### src/rtl/pipe_hazard_ctrl_if.sv
// ---------------------------------------------------------------------------
// pipe_hazard_ctrl_if
//
// Purpose:
//    Bundles the pipeline-register fields read by pipe_hazard_ctrl and the
//    control selects it produces, so the datapath and the control block
//    connect through a single port.
//
// Parameters:
//    CNT_W  width of the debug event counters (must match the block's CNT_W)
//
// Modports:
//    master  pipeline side: drives the decode/hazard fields, reads selects
//    slave   control block: reads the fields, drives selects and counters
//
// Signal groups:
//    ALU decode   alu_op, func25, funct3, func30          -> alu_ctrl
//    Forwarding   ex_mem_reg_write, mem_wb_reg_write,
//                 ex_mem_rd, mem_wb_rd, id_ex_rs1/rs2      -> forward_a/b,
//                                                             forwarding_active
//    Branch stall if_id_rs1/rs2, id_ex_rd, can_branch      -> stall
//    Debug        stall_cnt, fwd_cnt
// ---------------------------------------------------------------------------
interface pipe_hazard_ctrl_if #(
   parameter int CNT_W = 16
);

   // ALU-control decode (ID/EX fields)
   logic [1:0]       alu_op;
   logic             func25;
   logic [2:0]       funct3;
   logic             func30;
   logic [4:0]       alu_ctrl;

   // EX-stage forwarding
   logic             ex_mem_reg_write;
   logic             mem_wb_reg_write;
   logic [4:0]       ex_mem_rd;
   logic [4:0]       mem_wb_rd;
   logic [4:0]       id_ex_rs1;
   logic [4:0]       id_ex_rs2;
   logic [1:0]       forward_a;
   logic [1:0]       forward_b;
   logic             forwarding_active;

   // ID-stage branch hazard
   logic [4:0]       if_id_rs1;
   logic [4:0]       if_id_rs2;
   logic [4:0]       id_ex_rd;
   logic             can_branch;
   logic             stall;

   // Debug event counters
   logic [CNT_W-1:0] stall_cnt;
   logic [CNT_W-1:0] fwd_cnt;

   modport master (
      output alu_op, func25, funct3, func30,
      output ex_mem_reg_write, mem_wb_reg_write, ex_mem_rd, mem_wb_rd,
      output id_ex_rs1, id_ex_rs2,
      output if_id_rs1, if_id_rs2, id_ex_rd, can_branch,
      input  alu_ctrl, forward_a, forward_b, forwarding_active, stall,
      input  stall_cnt, fwd_cnt
   );

   modport slave (
      input  alu_op, func25, funct3, func30,
      input  ex_mem_reg_write, mem_wb_reg_write, ex_mem_rd, mem_wb_rd,
      input  id_ex_rs1, id_ex_rs2,
      input  if_id_rs1, if_id_rs2, id_ex_rd, can_branch,
      output alu_ctrl, forward_a, forward_b, forwarding_active, stall,
      output stall_cnt, fwd_cnt
   );

endinterface : pipe_hazard_ctrl_if

### src/rtl/pipe_hazard_ctrl.sv
// ---------------------------------------------------------------------------
// pipe_hazard_ctrl
//
// Purpose:
//    Pipeline control for the 5-stage RV32 datapath:
//      * ALU-control decode for the EX stage (RV32I + M extension)
//      * EX-stage operand forwarding select (EX/MEM over MEM/WB)
//      * ID-stage load/ALU-to-branch hazard stall (branches resolve in ID)
//    plus two saturating debug counters (stall cycles, forwarding cycles).
//
// Parameters:
//    CNT_W   width of stall_cnt / fwd_cnt (default 16)
//
// Ports:
//    clk     system clock, rising edge
//    rst     asynchronous, active-high reset (clears the counters only)
//    bus     pipe_hazard_ctrl_if.slave
//              alu_ctrl, forward_a/b, forwarding_active, stall are
//              combinational with zero latency; stall_cnt and fwd_cnt are
//              registered.
// ---------------------------------------------------------------------------
module pipe_hazard_ctrl #(
   parameter int CNT_W = 16
) (
   input  logic              clk,
   input  logic              rst,
   pipe_hazard_ctrl_if.slave bus
);

   // ------------------------------------------------------------------------
   // ALU function encoding
   // ------------------------------------------------------------------------
   typedef enum logic [4:0] {
      ALU_ADD    = 5'b00000,
      ALU_SUB    = 5'b00001,
      ALU_SLL    = 5'b00010,
      ALU_SLT    = 5'b00011,
      ALU_SLTU   = 5'b00100,
      ALU_XOR    = 5'b00101,
      ALU_SRL    = 5'b00110,
      ALU_SRA    = 5'b00111,
      ALU_OR     = 5'b01000,
      ALU_AND    = 5'b01001,
      ALU_MUL    = 5'b10000,
      ALU_MULH   = 5'b10001,
      ALU_MULHSU = 5'b10010,
      ALU_MULHU  = 5'b10011,
      ALU_DIV    = 5'b10100,
      ALU_DIVU   = 5'b10101,
      ALU_REM    = 5'b10110,
      ALU_REMU   = 5'b10111
   } alu_fn_e;

   // ALU operation class supplied by the main decoder
   typedef enum logic [1:0] {
      OP_ADD   = 2'b00,   // loads, stores, LUI/AUIPC, JAL/JALR
      OP_SUB   = 2'b01,   // branch compare
      OP_RTYPE = 2'b10,   // register-register ALU / M extension
      OP_ITYPE = 2'b11    // register-immediate ALU
   } alu_class_e;

   // Forwarding select encoding
   typedef enum logic [1:0] {
      FWD_RF  = 2'b00,    // register file value from ID/EX
      FWD_WB  = 2'b01,    // writeback data
      FWD_MEM = 2'b10     // EX/MEM ALU result
   } fwd_sel_e;

   localparam logic [CNT_W-1:0] CNT_ONE = {{(CNT_W-1){1'b0}}, 1'b1};
   localparam logic [CNT_W-1:0] CNT_MAX = {CNT_W{1'b1}};

   // ------------------------------------------------------------------------
   // Shared RV32I funct3 map. 'alt' is instruction bit 30, which selects
   // SUB over ADD and SRA over SRL. The I-type caller masks it for funct3
   // 000 because ADDI has no subtract form.
   // ------------------------------------------------------------------------
   function automatic alu_fn_e base_fn(input logic [2:0] f3, input logic alt);
      alu_fn_e fn;
      case (f3)
         3'b000:  fn = alt ? ALU_SUB : ALU_ADD;
         3'b001:  fn = ALU_SLL;
         3'b010:  fn = ALU_SLT;
         3'b011:  fn = ALU_SLTU;
         3'b100:  fn = ALU_XOR;
         3'b101:  fn = alt ? ALU_SRA : ALU_SRL;
         3'b110:  fn = ALU_OR;
         default: fn = ALU_AND;
      endcase
      return fn;
   endfunction

   // ------------------------------------------------------------------------
   // Forward select for one source operand. The youngest producer (EX/MEM)
   // wins; x0 is hard-wired zero so a write to it is never forwarded.
   // ------------------------------------------------------------------------
   function automatic fwd_sel_e fwd_sel(
      input logic       mem_we,
      input logic [4:0] mem_rd,
      input logic       wb_we,
      input logic [4:0] wb_rd,
      input logic [4:0] rs
   );
      fwd_sel_e sel;
      if (mem_we && (mem_rd != 5'd0) && (mem_rd == rs)) begin
         sel = FWD_MEM;
      end else if (wb_we && (wb_rd != 5'd0) && (wb_rd == rs)) begin
         sel = FWD_WB;
      end else begin
         sel = FWD_RF;
      end
      return sel;
   endfunction

   // ------------------------------------------------------------------------
   // ALU-control decode
   // ------------------------------------------------------------------------
   alu_fn_e    alu_fn;
   alu_class_e alu_class;

   assign alu_class = alu_class_e'(bus.alu_op);

   always_comb begin
      // NOTE: every variable written in a combinational block gets a default
      // first so that no path leaves it unassigned and a latch is inferred.
      alu_fn = ALU_ADD;
      case (alu_class)
         OP_ADD: alu_fn = ALU_ADD;
         OP_SUB: alu_fn = ALU_SUB;
         OP_RTYPE: begin
            if (bus.func25) begin
               // M extension: funct3 picks MUL..REMU directly
               alu_fn = alu_fn_e'({2'b10, bus.funct3});
            end else begin
               alu_fn = base_fn(bus.funct3, bus.func30);
            end
         end
         OP_ITYPE: begin
            // func25 is immediate bit 5 here, so it is not an M marker.
            // Bit 30 only matters for SRAI/SRLI.
            if (bus.funct3 == 3'b000) begin
               alu_fn = ALU_ADD;
            end else begin
               alu_fn = base_fn(bus.funct3, bus.func30);
            end
         end
         default: alu_fn = ALU_ADD;
      endcase
   end

   assign bus.alu_ctrl = alu_fn;

   // ------------------------------------------------------------------------
   // EX-stage forwarding
   // ------------------------------------------------------------------------
   fwd_sel_e fwd_a;
   fwd_sel_e fwd_b;
   logic     fwd_any;

   assign fwd_a = fwd_sel(bus.ex_mem_reg_write, bus.ex_mem_rd,
                          bus.mem_wb_reg_write, bus.mem_wb_rd, bus.id_ex_rs1);
   assign fwd_b = fwd_sel(bus.ex_mem_reg_write, bus.ex_mem_rd,
                          bus.mem_wb_reg_write, bus.mem_wb_rd, bus.id_ex_rs2);

   assign fwd_any = (fwd_a != FWD_RF) || (fwd_b != FWD_RF);

   assign bus.forward_a         = fwd_a;
   assign bus.forward_b         = fwd_b;
   assign bus.forwarding_active = fwd_any;

   // ------------------------------------------------------------------------
   // ID-stage branch hazard. A branch compares its operands in ID, so a
   // producer still in EX cannot be forwarded in time and the branch must
   // wait one cycle. Non-branches pick their operands up via EX forwarding.
   // ------------------------------------------------------------------------
   logic rd_hits_src;
   logic stall_now;

   assign rd_hits_src = (bus.id_ex_rd == bus.if_id_rs1) ||
                        (bus.id_ex_rd == bus.if_id_rs2);

   assign stall_now = bus.can_branch && (bus.id_ex_rd != 5'd0) && rd_hits_src;

   assign bus.stall = stall_now;

   // ------------------------------------------------------------------------
   // Saturating debug counters. Reset acts immediately and asynchronously;
   // the combinational controls above are not gated by it.
   // ------------------------------------------------------------------------
   logic [CNT_W-1:0] stall_cnt_q;
   logic [CNT_W-1:0] fwd_cnt_q;

   always_ff @(posedge clk or posedge rst) begin
      // NOTE: registered state is updated with non-blocking assignments so
      // every flop samples pre-edge values regardless of statement order.
      if (rst) begin
         stall_cnt_q <= '0;
      end else if (stall_now && (stall_cnt_q != CNT_MAX)) begin
         stall_cnt_q <= stall_cnt_q + CNT_ONE;
      end
   end

   always_ff @(posedge clk or posedge rst) begin
      if (rst) begin
         fwd_cnt_q <= '0;
      end else if (fwd_any && (fwd_cnt_q != CNT_MAX)) begin
         fwd_cnt_q <= fwd_cnt_q + CNT_ONE;
      end
   end

   assign bus.stall_cnt = stall_cnt_q;
   assign bus.fwd_cnt   = fwd_cnt_q;

endmodule : pipe_hazard_ctrl

### src/flat_wrapper.sv
// flat-port wrapper written by rule: the top's interface ports become plain ports
module pipe_hazard_ctrl_flat 
#(
   parameter int CNT_W = 16
)
  (clk, rst, bus_alu_op, bus_func25, bus_funct3, bus_func30, bus_ex_mem_reg_write, bus_mem_wb_reg_write, bus_ex_mem_rd, bus_mem_wb_rd, bus_id_ex_rs1, bus_id_ex_rs2, bus_if_id_rs1, bus_if_id_rs2, bus_id_ex_rd, bus_can_branch, bus_alu_ctrl, bus_forward_a, bus_forward_b, bus_forwarding_active, bus_stall, bus_stall_cnt, bus_fwd_cnt);
  pipe_hazard_ctrl_if #(.CNT_W(CNT_W)) bus_i ();
  input  logic clk;
  input  logic rst;
  input wire logic [$bits(bus_i.alu_op)-1:0] bus_alu_op;
  input wire logic [$bits(bus_i.func25)-1:0] bus_func25;
  input wire logic [$bits(bus_i.funct3)-1:0] bus_funct3;
  input wire logic [$bits(bus_i.func30)-1:0] bus_func30;
  input wire logic [$bits(bus_i.ex_mem_reg_write)-1:0] bus_ex_mem_reg_write;
  input wire logic [$bits(bus_i.mem_wb_reg_write)-1:0] bus_mem_wb_reg_write;
  input wire logic [$bits(bus_i.ex_mem_rd)-1:0] bus_ex_mem_rd;
  input wire logic [$bits(bus_i.mem_wb_rd)-1:0] bus_mem_wb_rd;
  input wire logic [$bits(bus_i.id_ex_rs1)-1:0] bus_id_ex_rs1;
  input wire logic [$bits(bus_i.id_ex_rs2)-1:0] bus_id_ex_rs2;
  input wire logic [$bits(bus_i.if_id_rs1)-1:0] bus_if_id_rs1;
  input wire logic [$bits(bus_i.if_id_rs2)-1:0] bus_if_id_rs2;
  input wire logic [$bits(bus_i.id_ex_rd)-1:0] bus_id_ex_rd;
  input wire logic [$bits(bus_i.can_branch)-1:0] bus_can_branch;
  output wire logic [$bits(bus_i.alu_ctrl)-1:0] bus_alu_ctrl;
  output wire logic [$bits(bus_i.forward_a)-1:0] bus_forward_a;
  output wire logic [$bits(bus_i.forward_b)-1:0] bus_forward_b;
  output wire logic [$bits(bus_i.forwarding_active)-1:0] bus_forwarding_active;
  output wire logic [$bits(bus_i.stall)-1:0] bus_stall;
  output wire logic [$bits(bus_i.stall_cnt)-1:0] bus_stall_cnt;
  output wire logic [$bits(bus_i.fwd_cnt)-1:0] bus_fwd_cnt;
  assign bus_i.alu_op = bus_alu_op;
  assign bus_i.func25 = bus_func25;
  assign bus_i.funct3 = bus_funct3;
  assign bus_i.func30 = bus_func30;
  assign bus_i.ex_mem_reg_write = bus_ex_mem_reg_write;
  assign bus_i.mem_wb_reg_write = bus_mem_wb_reg_write;
  assign bus_i.ex_mem_rd = bus_ex_mem_rd;
  assign bus_i.mem_wb_rd = bus_mem_wb_rd;
  assign bus_i.id_ex_rs1 = bus_id_ex_rs1;
  assign bus_i.id_ex_rs2 = bus_id_ex_rs2;
  assign bus_i.if_id_rs1 = bus_if_id_rs1;
  assign bus_i.if_id_rs2 = bus_if_id_rs2;
  assign bus_i.id_ex_rd = bus_id_ex_rd;
  assign bus_i.can_branch = bus_can_branch;
  assign bus_alu_ctrl = bus_i.alu_ctrl;
  assign bus_forward_a = bus_i.forward_a;
  assign bus_forward_b = bus_i.forward_b;
  assign bus_forwarding_active = bus_i.forwarding_active;
  assign bus_stall = bus_i.stall;
  assign bus_stall_cnt = bus_i.stall_cnt;
  assign bus_fwd_cnt = bus_i.fwd_cnt;
  pipe_hazard_ctrl #(.CNT_W(CNT_W)) u_core (.clk(clk), .rst(rst), .bus(bus_i));
endmodule
### config.mk
export PLATFORM = ihp-sg13g2
export DESIGN_NAME = pipe_hazard_ctrl_flat
export DESIGN_NICKNAME = d
export VERILOG_FILES = /design/src/rtl/pipe_hazard_ctrl_if.sv /design/src/rtl/pipe_hazard_ctrl.sv /design/src/flat_wrapper.sv
export SDC_FILE = /design/constraint.sdc
export NUM_CORES = 1
export LEC_CHECK = 0
export BUFFER_PORTS_ARGS = -buffer_cell sg13g2_buf_4
export CAP_MARGIN = 20
export CORE_AREA = 18 18 103 106
export DETAILED_ROUTE_END_ITERATION = 12
export DIE_AREA = 0 0 121 124
export PLACE_DENSITY = 0.86
export SLEW_MARGIN = 40
export SYNTH_ARGS = -nofsm -noshare
export SYNTH_HDL_FRONTEND = slang
export SYNTH_SLANG_ARGS = --single-unit
### constraint.sdc
create_clock -name clk -period 2.2 [get_ports clk]
set_input_delay 0.44 -clock clk [delete_from_list [all_inputs] [get_ports clk]]
set_output_delay 0.44 -clock clk [all_outputs]
set_load 0.01 [all_outputs]
* Word level (Yosys, flattened, before mapping) *
Index checks and enable logic that the tools add are counted.

word-level totals
  input bits = 47
  bits in registers = 32

cells by class
  equal/unequal tests = 17
  mux-type cells = 11
  reduce and logical (&&, ||, !) cells = 19
  $add $sub $neg = 2

operators with widths
  kind                   count
  $pmux 5 s7             1
  $add 16x1->16 const B  2
  $ne 16x16->1 const B   2
  $eq 5x5->1             6
  $pmux 5 s6             1
  $pmux 5 s4             1
  $reduce_bool 5->1      3
  $logic_and 1x1->1      10
  $mux 5                 2
  $eq 3x3->1 const B     3
  $eq 3x2->1 const B     2
  $eq 2x2->1 const B     2
  $mux 1                 4
  $mux 2                 2
  $reduce_bool 2->1      2
  $eq 3x1->1 const B     1
  $logic_not 3->1        1
  $eq 2x1->1 const B     1
  $logic_not 2->1        1
  $logic_or 1x1->1       2

* Logic depth before layout (Yosys ltp) *
Gate-level depths: netlist of the first run.

  word-level depth = 8
  mapped depth = 7
  mapped depth without buffers = 6

* Least setup slack after synthesis of the first run *
No wires, ideal clock.

  path kind = input port to output port
  start = in bus_ex_mem_rd[2]
  end = out bus_forward_a[0]
  data arrival time = 1.111 ns
  setup slack = 0.649 ns
  stages = 5
  required time = 1.760 ns
  cell sequence = or4_1 o21ai_1 inv_2 and3_1 nor3_1

between the ends
  word-level cells in the longest chain between the ends = 4
  elaborated cells on any way between the ends = 5
  classes of those cells = eq/ne (1); mux (1); reduce/logical (3)

RTL lines
  item                 line                     RTL
  from (decl)          flat_wrapper.sv:16       input wire logic [$bits(bus_i.ex_mem_rd)-1:0] bus_ex_mem_rd;
  $reduce_bool 5->1    pipe_hazard_ctrl.sv:104  if (mem_we && (mem_rd != 5'd0) && (mem_rd == rs)) begin
  $logic_and 1x1->1    pipe_hazard_ctrl.sv:104
  $logic_and 1x1->1 *  pipe_hazard_ctrl.sv:104
  $mux 2 *             pipe_hazard_ctrl.sv:104
  to (decl)            flat_wrapper.sv:25       output wire logic [$bits(bus_i.forward_a)-1:0] bus_forward_a;

Every way passes the cells marked *; elsewhere a longest branch is shown, timed or not.

* Worst setup path in the final report of the first run *
  start = in bus_mem_wb_rd[0]
  end = out bus_forwarding_active

between the ends
  word-level cells in the longest chain between the ends = 7
  elaborated cells on any way between the ends = 13
  classes of those cells = eq/ne (2); mux (4); reduce/logical (7)

RTL lines
  item                            line                     RTL
  from (decl)                     flat_wrapper.sv:17       input wire logic [$bits(bus_i.mem_wb_rd)-1:0] bus_mem_wb_rd;
  $reduce_bool 5->1               pipe_hazard_ctrl.sv:106  end else if (wb_we && (wb_rd != 5'd0) && (wb_rd == rs)) begin
  $logic_and 1x1->1 (2 in a row)  pipe_hazard_ctrl.sv:106
  $mux 1                          pipe_hazard_ctrl.sv:106
  $mux 2                          pipe_hazard_ctrl.sv:104
  $reduce_bool 2->1               pipe_hazard_ctrl.sv:164  assign fwd_any = (fwd_a != FWD_RF) || (fwd_b != FWD_RF);
  $logic_or 1x1->1 *              pipe_hazard_ctrl.sv:164
  to (decl)                       flat_wrapper.sv:27       output wire logic [$bits(bus_i.forwarding_active)-1:0] bus_forwarding_active;

Marked as above.

==> results of run 1 <==
## state kept, by name, summed over array words and instances, names as in the netlist
register / flops
u_core.bus.fwd_cnt: 16
u_core.bus.stall_cnt: 16
## synth_stat cells, drive strengths merged
library cell,number,area share (%)
nand3b,2,0.65
nor2b,4,0.94
mux2,4,1.9
nand4,4,1.1
nor4,4,2.2
nand3,7,1.6
buf,3,1.5
and4,2,0.75
nand2b,4,0.94
or2,2,0.47
a21oi,12,3.9
or4,4,1.5
inv,14,2.0
xnor2,16,6.0
and2,3,0.70
or3,1,0.33
and3,5,1.6
a22oi,4,1.1
dfrbpq,32,40
a21o,1,0.33
nand2,22,4.3
nor2,18,3.4
xor2,41,15
o21ai,14,3.3
nor3,15,3.7
## power breakdown
part | switching (mW) | internal (mW)
registers | 0.0543 | 0.863
logic | 0.116 | 0.162
clock network | 0.126 | 0.149
## worst min path at each step
stage                                         from                                  end  slack, ns  depth (start not counted)
6_report        u_core.bus.fwd_cnt[12]$_DFFE_PP0P_   u_core.bus.fwd_cnt[12]$_DFFE_PP0P_       0.29                          1
5_1_grt         u_core.bus.fwd_cnt[12]$_DFFE_PP0P_   u_core.bus.fwd_cnt[12]$_DFFE_PP0P_       0.31                          1
4_1_cts        u_core.bus.stall_cnt[4]$_DFFE_PP0P_  u_core.bus.stall_cnt[4]$_DFFE_PP0P_       0.30                          1
3_5_place_dp   u_core.bus.stall_cnt[4]$_DFFE_PP0P_  u_core.bus.stall_cnt[4]$_DFFE_PP0P_       0.28                          1
3_3_place_gp   u_core.bus.stall_cnt[4]$_DFFE_PP0P_  u_core.bus.stall_cnt[4]$_DFFE_PP0P_       0.28                          1
2_1_floorplan    u_core.bus.fwd_cnt[8]$_DFFE_PP0P_    u_core.bus.fwd_cnt[8]$_DFFE_PP0P_       0.29                          1
## cells by family after synthesis
family	after synthesis	synth area share, %
multiplexers	4	1.87
flip-flops	32	40.4
buffers and inverters	17	3.46
AND/OR/NAND/NOR	97	24.3
AO/OA/AOI/OAI	31	8.65
XOR/XNOR	57	21.3
## final cells by class
type,count,area share (%)
Multi-Input combinational cell,189,41.1
Sequential cell,32,29.6
Timing Repair Buffer,96,25.4
Clock buffer,9,2.47
Inverter,14,1.47
## critical path, stage by stage
cell and delay [ns]:
buf_4 0.07, xor2_1 0.10, nor3_1 0.20, a22oi_1 0.18, nor2_1 0.14, or2_1 0.11
buf_4 0.09
## routing by layer
layer	global-route usage [%]	share of wire (%)	routed length [um]
Metal3	12.6	47	3870
Metal2	19.0	52	4320
Metal4	0	1.3	107
Metal5	0	0	0
==> flow_metrics.tcl, run 1 <==
set metrics [dict create \
    ys_ff_latch 32 \
    whs_ns 0.292 \
    setup_ws_ns 0.426 \
    wl_per_cell_um 24.4 \
    pin_count 90 \
    drv_fanout 0 \
    synth_warnings 1 \
    finalNetCount 389 \
    cts.sinks 32 \
    drv_slew 0 \
    hp-class "register to register" \
    die_area_sq_um 15000 \
    via_count 1890 \
    fp.dieH_um 124 \
    layout-drive-gt1-share_pct 33.8 \
    reg2reg_to "u_core.bus.fwd_cnt[6]$_DFFE_PP0P_" \
    cts_resized 0 \
    final_cells 340 \
    synth-seq-area-share_pct 40.4 \
    crit_path_start_kind "input pin" \
    cts_tree "built" \
    relSlewSlack_pct 86.8 \
    track_usage_pct 7.77 \
    gp_congestion 0.571 \
    path_max_fanout 3 \
    hpwl_um 7060 \
    viasPerCell 5.56 \
    r2r_cells 7 \
    drt_first_pass_iters 4 \
    final_hold_viol_count 0 \
    h-tree-depth 3 \
    rsz0062_at_grt "no" \
    setup_violations 0 \
    utilization_pct 72.1 \
    seqCellArea_sq_um 1570 \
    drt_iter0_drc 71 \
    layout_common_cells "buf_4, xor2_1, dfrbpq_1" \
    synthDistinctLibCells 31 \
    area_growth_pct 36.5 \
    grt_pass1_wl_um 12900 \
    leakage_nw 166 \
    cap_viol_max_count 0 \
    run_status "completed" \
    drc_errors 0 \
    num_rows 23 \
    first_global_vias 1959 \
    max_freq_mhz 564 \
    critPathArrivalTime_ns 1.33 \
    crit_path_end_kind "output port" \
    overflow 0 \
    fin_crit_ns 1.77 \
    core_sq_um 7340 \
    ant_nets 0 \
    synth_area_per_cell_sq_um 16.3 \
    place_ws_ns 0.418 \
    path_class "input pin to output port" \
    io_buffers 89 \
    cp-endpoint "bus_forwarding_active" \
    syn-num-nets 285 \
    postCtsHoldBufs 0 \
    max-vdd-ir-drop_uv 4440 \
    clk_latency_ns 0.22 \
    path_clk_slew_ns 0.04 \
    fp.dieW_um 121 \
    synth_area_sq_um 3880 \
    syn_inst 238 \
    clk_path_buf_depth 2 \
    final_common_cell "buf_4" \
    numCtsBuffers 9 \
    start_util_pct 52.8 \
    totalPowerFinal_mw 1.47 \
    worstMarginPinSlew_ns 0.330 \
    antenna_found_initial 0 \
    tns_ns 0 \
    fin_area_sq_um 5300 \
    n_fill_cell 361 \
    multi_input_area_sq_um 2180 \
    dp_cells 331 \
    min_period_over_period_pct 80.7 \
    worst_ep_required_time_ns 1.76 \
    crit_start "bus_mem_wb_rd[0]" \
    wl_um 8300 \
    reg2reg_slack_ns 0.57 \
    placed_area_sq_um 5170 \
    post-cts-setup-buffers 0 \
    reg2reg_from "u_core.bus.fwd_cnt[1]$_DFFE_PP0P_" \
    tap-cell-count 0 \
    finClkSkew_ns 0.00321 \
    n_antenna_cell 0 \
    power_density_nw_per_um2 278 \
    grt_max_degree 9 \
    root_buffer "buf_4" \
]
No activity file was read; power rests on OpenSTA's default activity.
==> run 2: changes to the inputs <==
- CORE_AREA: 18 18 103 106 -> 18 18 107 110
- DIE_AREA: 0 0 121 124 -> 0 0 125 128
- PLACE_DENSITY: 0.86 -> 0.8
- clock period: 2.2 -> 1.65 ns (I/O delays scaled with it)
==> run 2 against run 1 <==
Net effect: sequential power rose by 33%; sequential share of layout area fell by 0.18 points; clock skew fell by 0.00071 ns; register-to-register slack got worse by 0.29 ns; wire length fell by 0.22%; design area rose by 0.62%; clock power rose by 33%; global-route usage fell by 0.61 points; first-iteration DRC count fell by 17%; via count fell by 0.58%; non-clock buffer count rose by 4; hold slack improved by 0.0053 ns; largest cell class unchanged.
==> flow_metrics.tcl, run 2 (synthesis gave the netlist of run 1 again) <==
set metrics [dict create \
    overflow 0 \
    root_buffer "buf_4" \
    finalNetCount 393 \
    min_period_over_period_pct 93.1 \
    crit_path_start_kind "input pin" \
    run_status "completed" \
    final_hold_viol_count 0 \
    viasPerCell 5.46 \
    worstMarginPinSlew_ns 0.269 \
    pin_count 90 \
    drt_iter0_drc 59 \
    rsz0062_at_grt "no" \
    grtUsagemetal4_pct 0 \
    drc_errors 0 \
    leakage_nw 203 \
    path_max_fanout 3 \
    post-cts-setup-buffers 0 \
    reg2reg_slack_ns 0.28 \
    cpLargestDelayFamily "simple AND/OR/NAND/NOR gates" \
    setup_violations 0 \
    grt_max_degree 9 \
    numCtsBuffers 9 \
    via_count 1879 \
    antenna_found_initial 0 \
    grt_pass1_wl_um 12500 \
    cp_slowest_cell "nor3_1" \
    power_density_nw_per_um2 367 \
    layout-drive-gt1-share_pct 34.0 \
    gp_congestion 0.592 \
    grt_use_metal3_pct 11.5 \
    cp_common_cell "buf_4" \
    final_cells 344 \
    hpwl_um 7060 \
    dp_cells 335 \
    hp-class "register to register" \
    cp_num_buf_inv 2 \
    path_class "input pin to output port" \
    h-tree-depth 3 \
    path_cells "buf_4 -> xor2_1 -> nor3_1 -> a22oi_1 -> nor2_1 -> or2_1 -> buf_4" \
    drv_slew 0 \
    n_fill_cell 424 \
    die_area_sq_um 16000 \
    cts.sinks 32 \
    cts_resized 0 \
    cap_viol_max_count 0 \
    first_global_vias 1956 \
    clk_latency_ns 0.22 \
    n_antenna_cell 0 \
    tap-cell-count 0 \
    core_sq_um 8010 \
    clk_path_buf_depth 2 \
    cts_tree "built" \
    critPathArrivalTime_ns 1.21 \
    relSlewSlack_pct 89.3 \
    fp.dieH_um 128 \
    wl_um 8280 \
    worst_ep_required_time_ns 1.32 \
    ant_nets 0 \
    crit_path_end_kind "output port" \
    area_growth_pct 37.4 \
    path_clk_slew_ns 0.03 \
    drt_first_pass_iters 4 \
    final_common_cell "buf_4" \
    fin_crit_ns 1.54 \
    max-vdd-ir-drop_uv 2420 \
    drv_fanout 0 \
    layout_common_cells "buf_4, xor2_1, dfrbpq_1" \
    wl_per_cell_um 24.1 \
    fp.dieW_um 125 \
    io_buffers 89 \
    max_freq_mhz 651 \
    grt_use_metal2_pct 18.1 \
    track_usage_pct 7.15 \
    finClkSkew_ns 0.00250 \
    tns_ns 0 \
    max_stage_delay_ns 0.19 \
    postCtsHoldBufs 0 \
    top_usage_layer "Metal2" \
    num_rows 24 \
    start_util_pct 48.4 \
]
-- run 2: changes by cell type in the layout (fill, tap and decap cells not counted) --
cell   change
buf_1      +2
buf_2      +2
-- run 2: metal layers --
metal	vias to the layer above	wire length (um)
Metal3	2	3850
Metal4	0	3
Metal2	827	4420
Metal5	-	0
Metal1	1050	-
-- run 2: path summary, 6_finish.rpt --
| path | to | cells after the start | startpoint |
|---|---|---|---|
| max in group asynchronous | u_core.bus.fwd_cnt[13]$_DFFE_PP0P_ | 3 | rst |
| setup / recovery | bus_forwarding_active | 7 | bus_mem_wb_rd[1] |
| min in group asynchronous | u_core.bus.fwd_cnt[1]$_DFFE_PP0P_ | 2 | rst |
| hold / removal | u_core.bus.stall_cnt[4]$_DFFE_PP0P_ | 1 | u_core.bus.stall_cnt[4]$_DFFE_PP0P_ |
| setup reg to reg | u_core.bus.fwd_cnt[12]$_DFFE_PP0P_ | 6 | u_core.bus.fwd_cnt[2]$_DFFE_PP0P_ |
| hold reg to reg | u_core.bus.stall_cnt[4]$_DFFE_PP0P_ | 1 | u_core.bus.stall_cnt[4]$_DFFE_PP0P_ |
-- run 2: worst reg2reg max path, delay by kind of cell, from the launching register on --
family	cells	stage delay [ns]
DFF	1	0.24
AOI/OAI and AO/OA	1	0.14
and+or+nand+nor	3	0.63
buffers and inverters	1	0.15
xor gates and xnor gates	1	0.10
-- run 2: cell type report --
cell class                 count  area, sq um  area share (%)
multi-input combinational    189         2180            40.9
inverter                      14         78.0            1.46
clock buffer                   9          131            2.45
sequential                    32         1570            29.4
timing repair buffer         100         1380            25.8
-- run 2: metrics by stage --
step           utilization [%]  instance area [sq um]  power [mW]  hold WS (ns)  worst slack [ns]
2_1_floorplan                -                   3880        1.38         0.290             0.319
3_3_place_gp              64.9                   5200        1.60         0.283             0.130
3_5_place_dp              64.9                   5200        1.61         0.287             0.105
4_1_cts                   66.5                   5330        1.98         0.297             0.122
5_1_grt                   66.5                   5330        2.04         0.312            0.0648
6_report                  66.5                   5330        1.96         0.298             0.114
-- run 2: power breakdown --
group	switching (mW)	internal (mW)	total, mW
logic	0.153	0.217	0.370
registers	0.0700	1.15	1.22
clock network	0.166	0.199	0.365
==> run 3: changes to the inputs <==
- clock period: 1.65 -> 1.7 ns (I/O delays scaled with it)
==> run 3 against run 2 <==
Net effect: total power decreased by 2.6%; cell count decreased by 0.29%; largest cell class unchanged; flip-flop and latch count unchanged; sequential share of layout area about the same; via count increased by 1.9%; non-clock buffer count decreased by 1; wire length increased by 0.66%; worst setup slack got worse by 0.0089 ns; global-route usage increased by 0.19 points; clock skew about the same; critical endpoint is now bus_forward_b[0].
==> flow_metrics.tcl, run 3 (synthesis gave the netlist of run 1 again) <==
set metrics [dict create \
    seqCellArea_sq_um 1570 \
    min_period_over_period_pct 93.8 \
    overflow 0 \
    critPathArrivalTime_ns 1.25 \
    r2r_cells 6 \
    num_rows 24 \
    drc_errors 0 \
    cts_resized 0 \
    hold_end "u_core.bus.stall_cnt[4]$_DFFE_PP0P_" \
    finalNetCount 392 \
    track_usage_pct 7.35 \
    final_cells 343 \
    n_antenna_cell 0 \
    grt_pass1_wl_um 12900 \
    root_buffer "buf_4" \
    max-vdd-ir-drop_uv 3970 \
    ant_nets 0 \
    dp_cells 334 \
    path_clk_slew_ns 0.03 \
    gp_congestion 0.577 \
    antenna_found_initial 0 \
    crit_path_end_kind "output port" \
    start_util_pct 48.4 \
    postCtsHoldBufs 0 \
    max_freq_mhz 627 \
    path_max_fanout 3 \
    place_ws_ns 0.124 \
    h-tree-depth 3 \
    post-cts-setup-buffers 0 \
    reg2reg_slack_ns 0.34 \
    final_hold_viol_count 0 \
    drv_slew 0 \
    power_density_nw_per_um2 358 \
    hold_start "u_core.bus.stall_cnt[4]$_DFFE_PP0P_" \
    crit_path_start_kind "input pin" \
    n_fill_cell 411 \
    wl_um 8330 \
    layout_common_cells "buf_4, xor2_1, dfrbpq_1" \
    clk_latency_ns 0.22 \
    path_class "input pin to output port" \
    placed_area_sq_um 5190 \
    tap-cell-count 0 \
    utilization_pct 66.4 \
    drt_iter0_drc 62 \
    numCtsBuffers 9 \
    fp.dieH_um 128 \
    layout-drive-gt1-share_pct 34.1 \
    reg2reg_to "u_core.bus.fwd_cnt[12]$_DFFE_PP0P_" \
    area_growth_pct 37.2 \
    cap_viol_max_count 0 \
    leakage_nw 205 \
    hp-class "register to register" \
    fp.dieW_um 125 \
    setup_violations 0 \
    wl_metal2_um 4360 \
    via_count 1915 \
    viasPerCell 5.58 \
    route.metal3.wl_um 3940 \
    tns_ns 0 \
    setup_ws_ns 0.105 \
    drt_first_pass_iters 4 \
    die_area_sq_um 16000 \
    core_sq_um 8010 \
    wl_per_cell_um 24.3 \
    run_status "completed" \
    cts.sinks 32 \
    min_path_cells 1 \
    pin_count 90 \
    hpwl_um 7080 \
    rsz0062_at_grt "no" \
    drv_fanout 0 \
    clk_path_buf_depth 2 \
    cts_tree "built" \
    fin_crit_ns 1.59 \
    dr_wl_metal4_um 33 \
    worst_ep_required_time_ns 1.36 \
    final_common_cell "buf_4" \
    finClkSkew_ns 0.00244 \
    fin_area_sq_um 5320 \
    relSlewSlack_pct 90.5 \
    first_global_vias 2006 \
    reg2reg_from "u_core.bus.fwd_cnt[1]$_DFFE_PP0P_" \
    io_buffers 89 \
    worstMarginPinSlew_ns 0.237 \
    multi_input_area_sq_um 2180 \
    grt_max_degree 9 \
]
run 3: cell types whose count changed in the layout (fill, tap and decap cells not counted), sizes merged:
cell / change
buf: -1
run 3: worst max path at each step:
stage,from,endpoint,slack (ns)
6_report,bus_ex_mem_rd[2],bus_forward_b[0],0.11
5_1_grt,bus_ex_mem_rd[2],bus_forward_b[0],0.06
3_5_place_dp,bus_ex_mem_rd[2],bus_forward_b[0],0.12
2_1_floorplan,bus_ex_mem_rd[2],bus_forward_a[0],0.35
4_1_cts,bus_ex_mem_rd[2],bus_forward_b[0],0.12
3_3_place_gp,bus_ex_mem_rd[1],u_core.bus.fwd_cnt[2]$_DFFE_PP0P_,0.18
run 3: stage by stage:
step                hold slack, ns  power (mW)
floorplan                    0.290        1.34
global placement             0.280        1.55
detailed placement           0.289        1.56
CTS                          0.299        1.92
global route                 0.314        1.99
finish                       0.292        1.91
run 3: metal layers:
metal	share of wire [%]	GRT usage, %	up-vias
Metal2	52	18.3	853
Metal5	0	0	-
Metal3	47	12.0	12
Metal1	-	-	1050
Metal4	0.40	0	0
run 3: critical path, cell delays in order:
cell and delay [ns]:
buf_4 0.07, or4_1 0.21, o21ai_1 0.20, inv_2 0.07
and3_2 0.11, nor3_1 0.11, buf_4 0.13
run 3: cell type report:
class | instances | share of cell area (%)
Multi-Input combinational cell | 189 | 40.9
Sequential cell | 32 | 29.5
Timing Repair Buffer | 99 | 25.7
Clock buffer | 9 | 2.45
Inverter | 14 | 1.47
run 3: power breakdown:
part	internal [mW]	switching, mW
registers	1.12	0.0663
clock network	0.193	0.169
logic	0.210	0.151
total	1.52	0.385
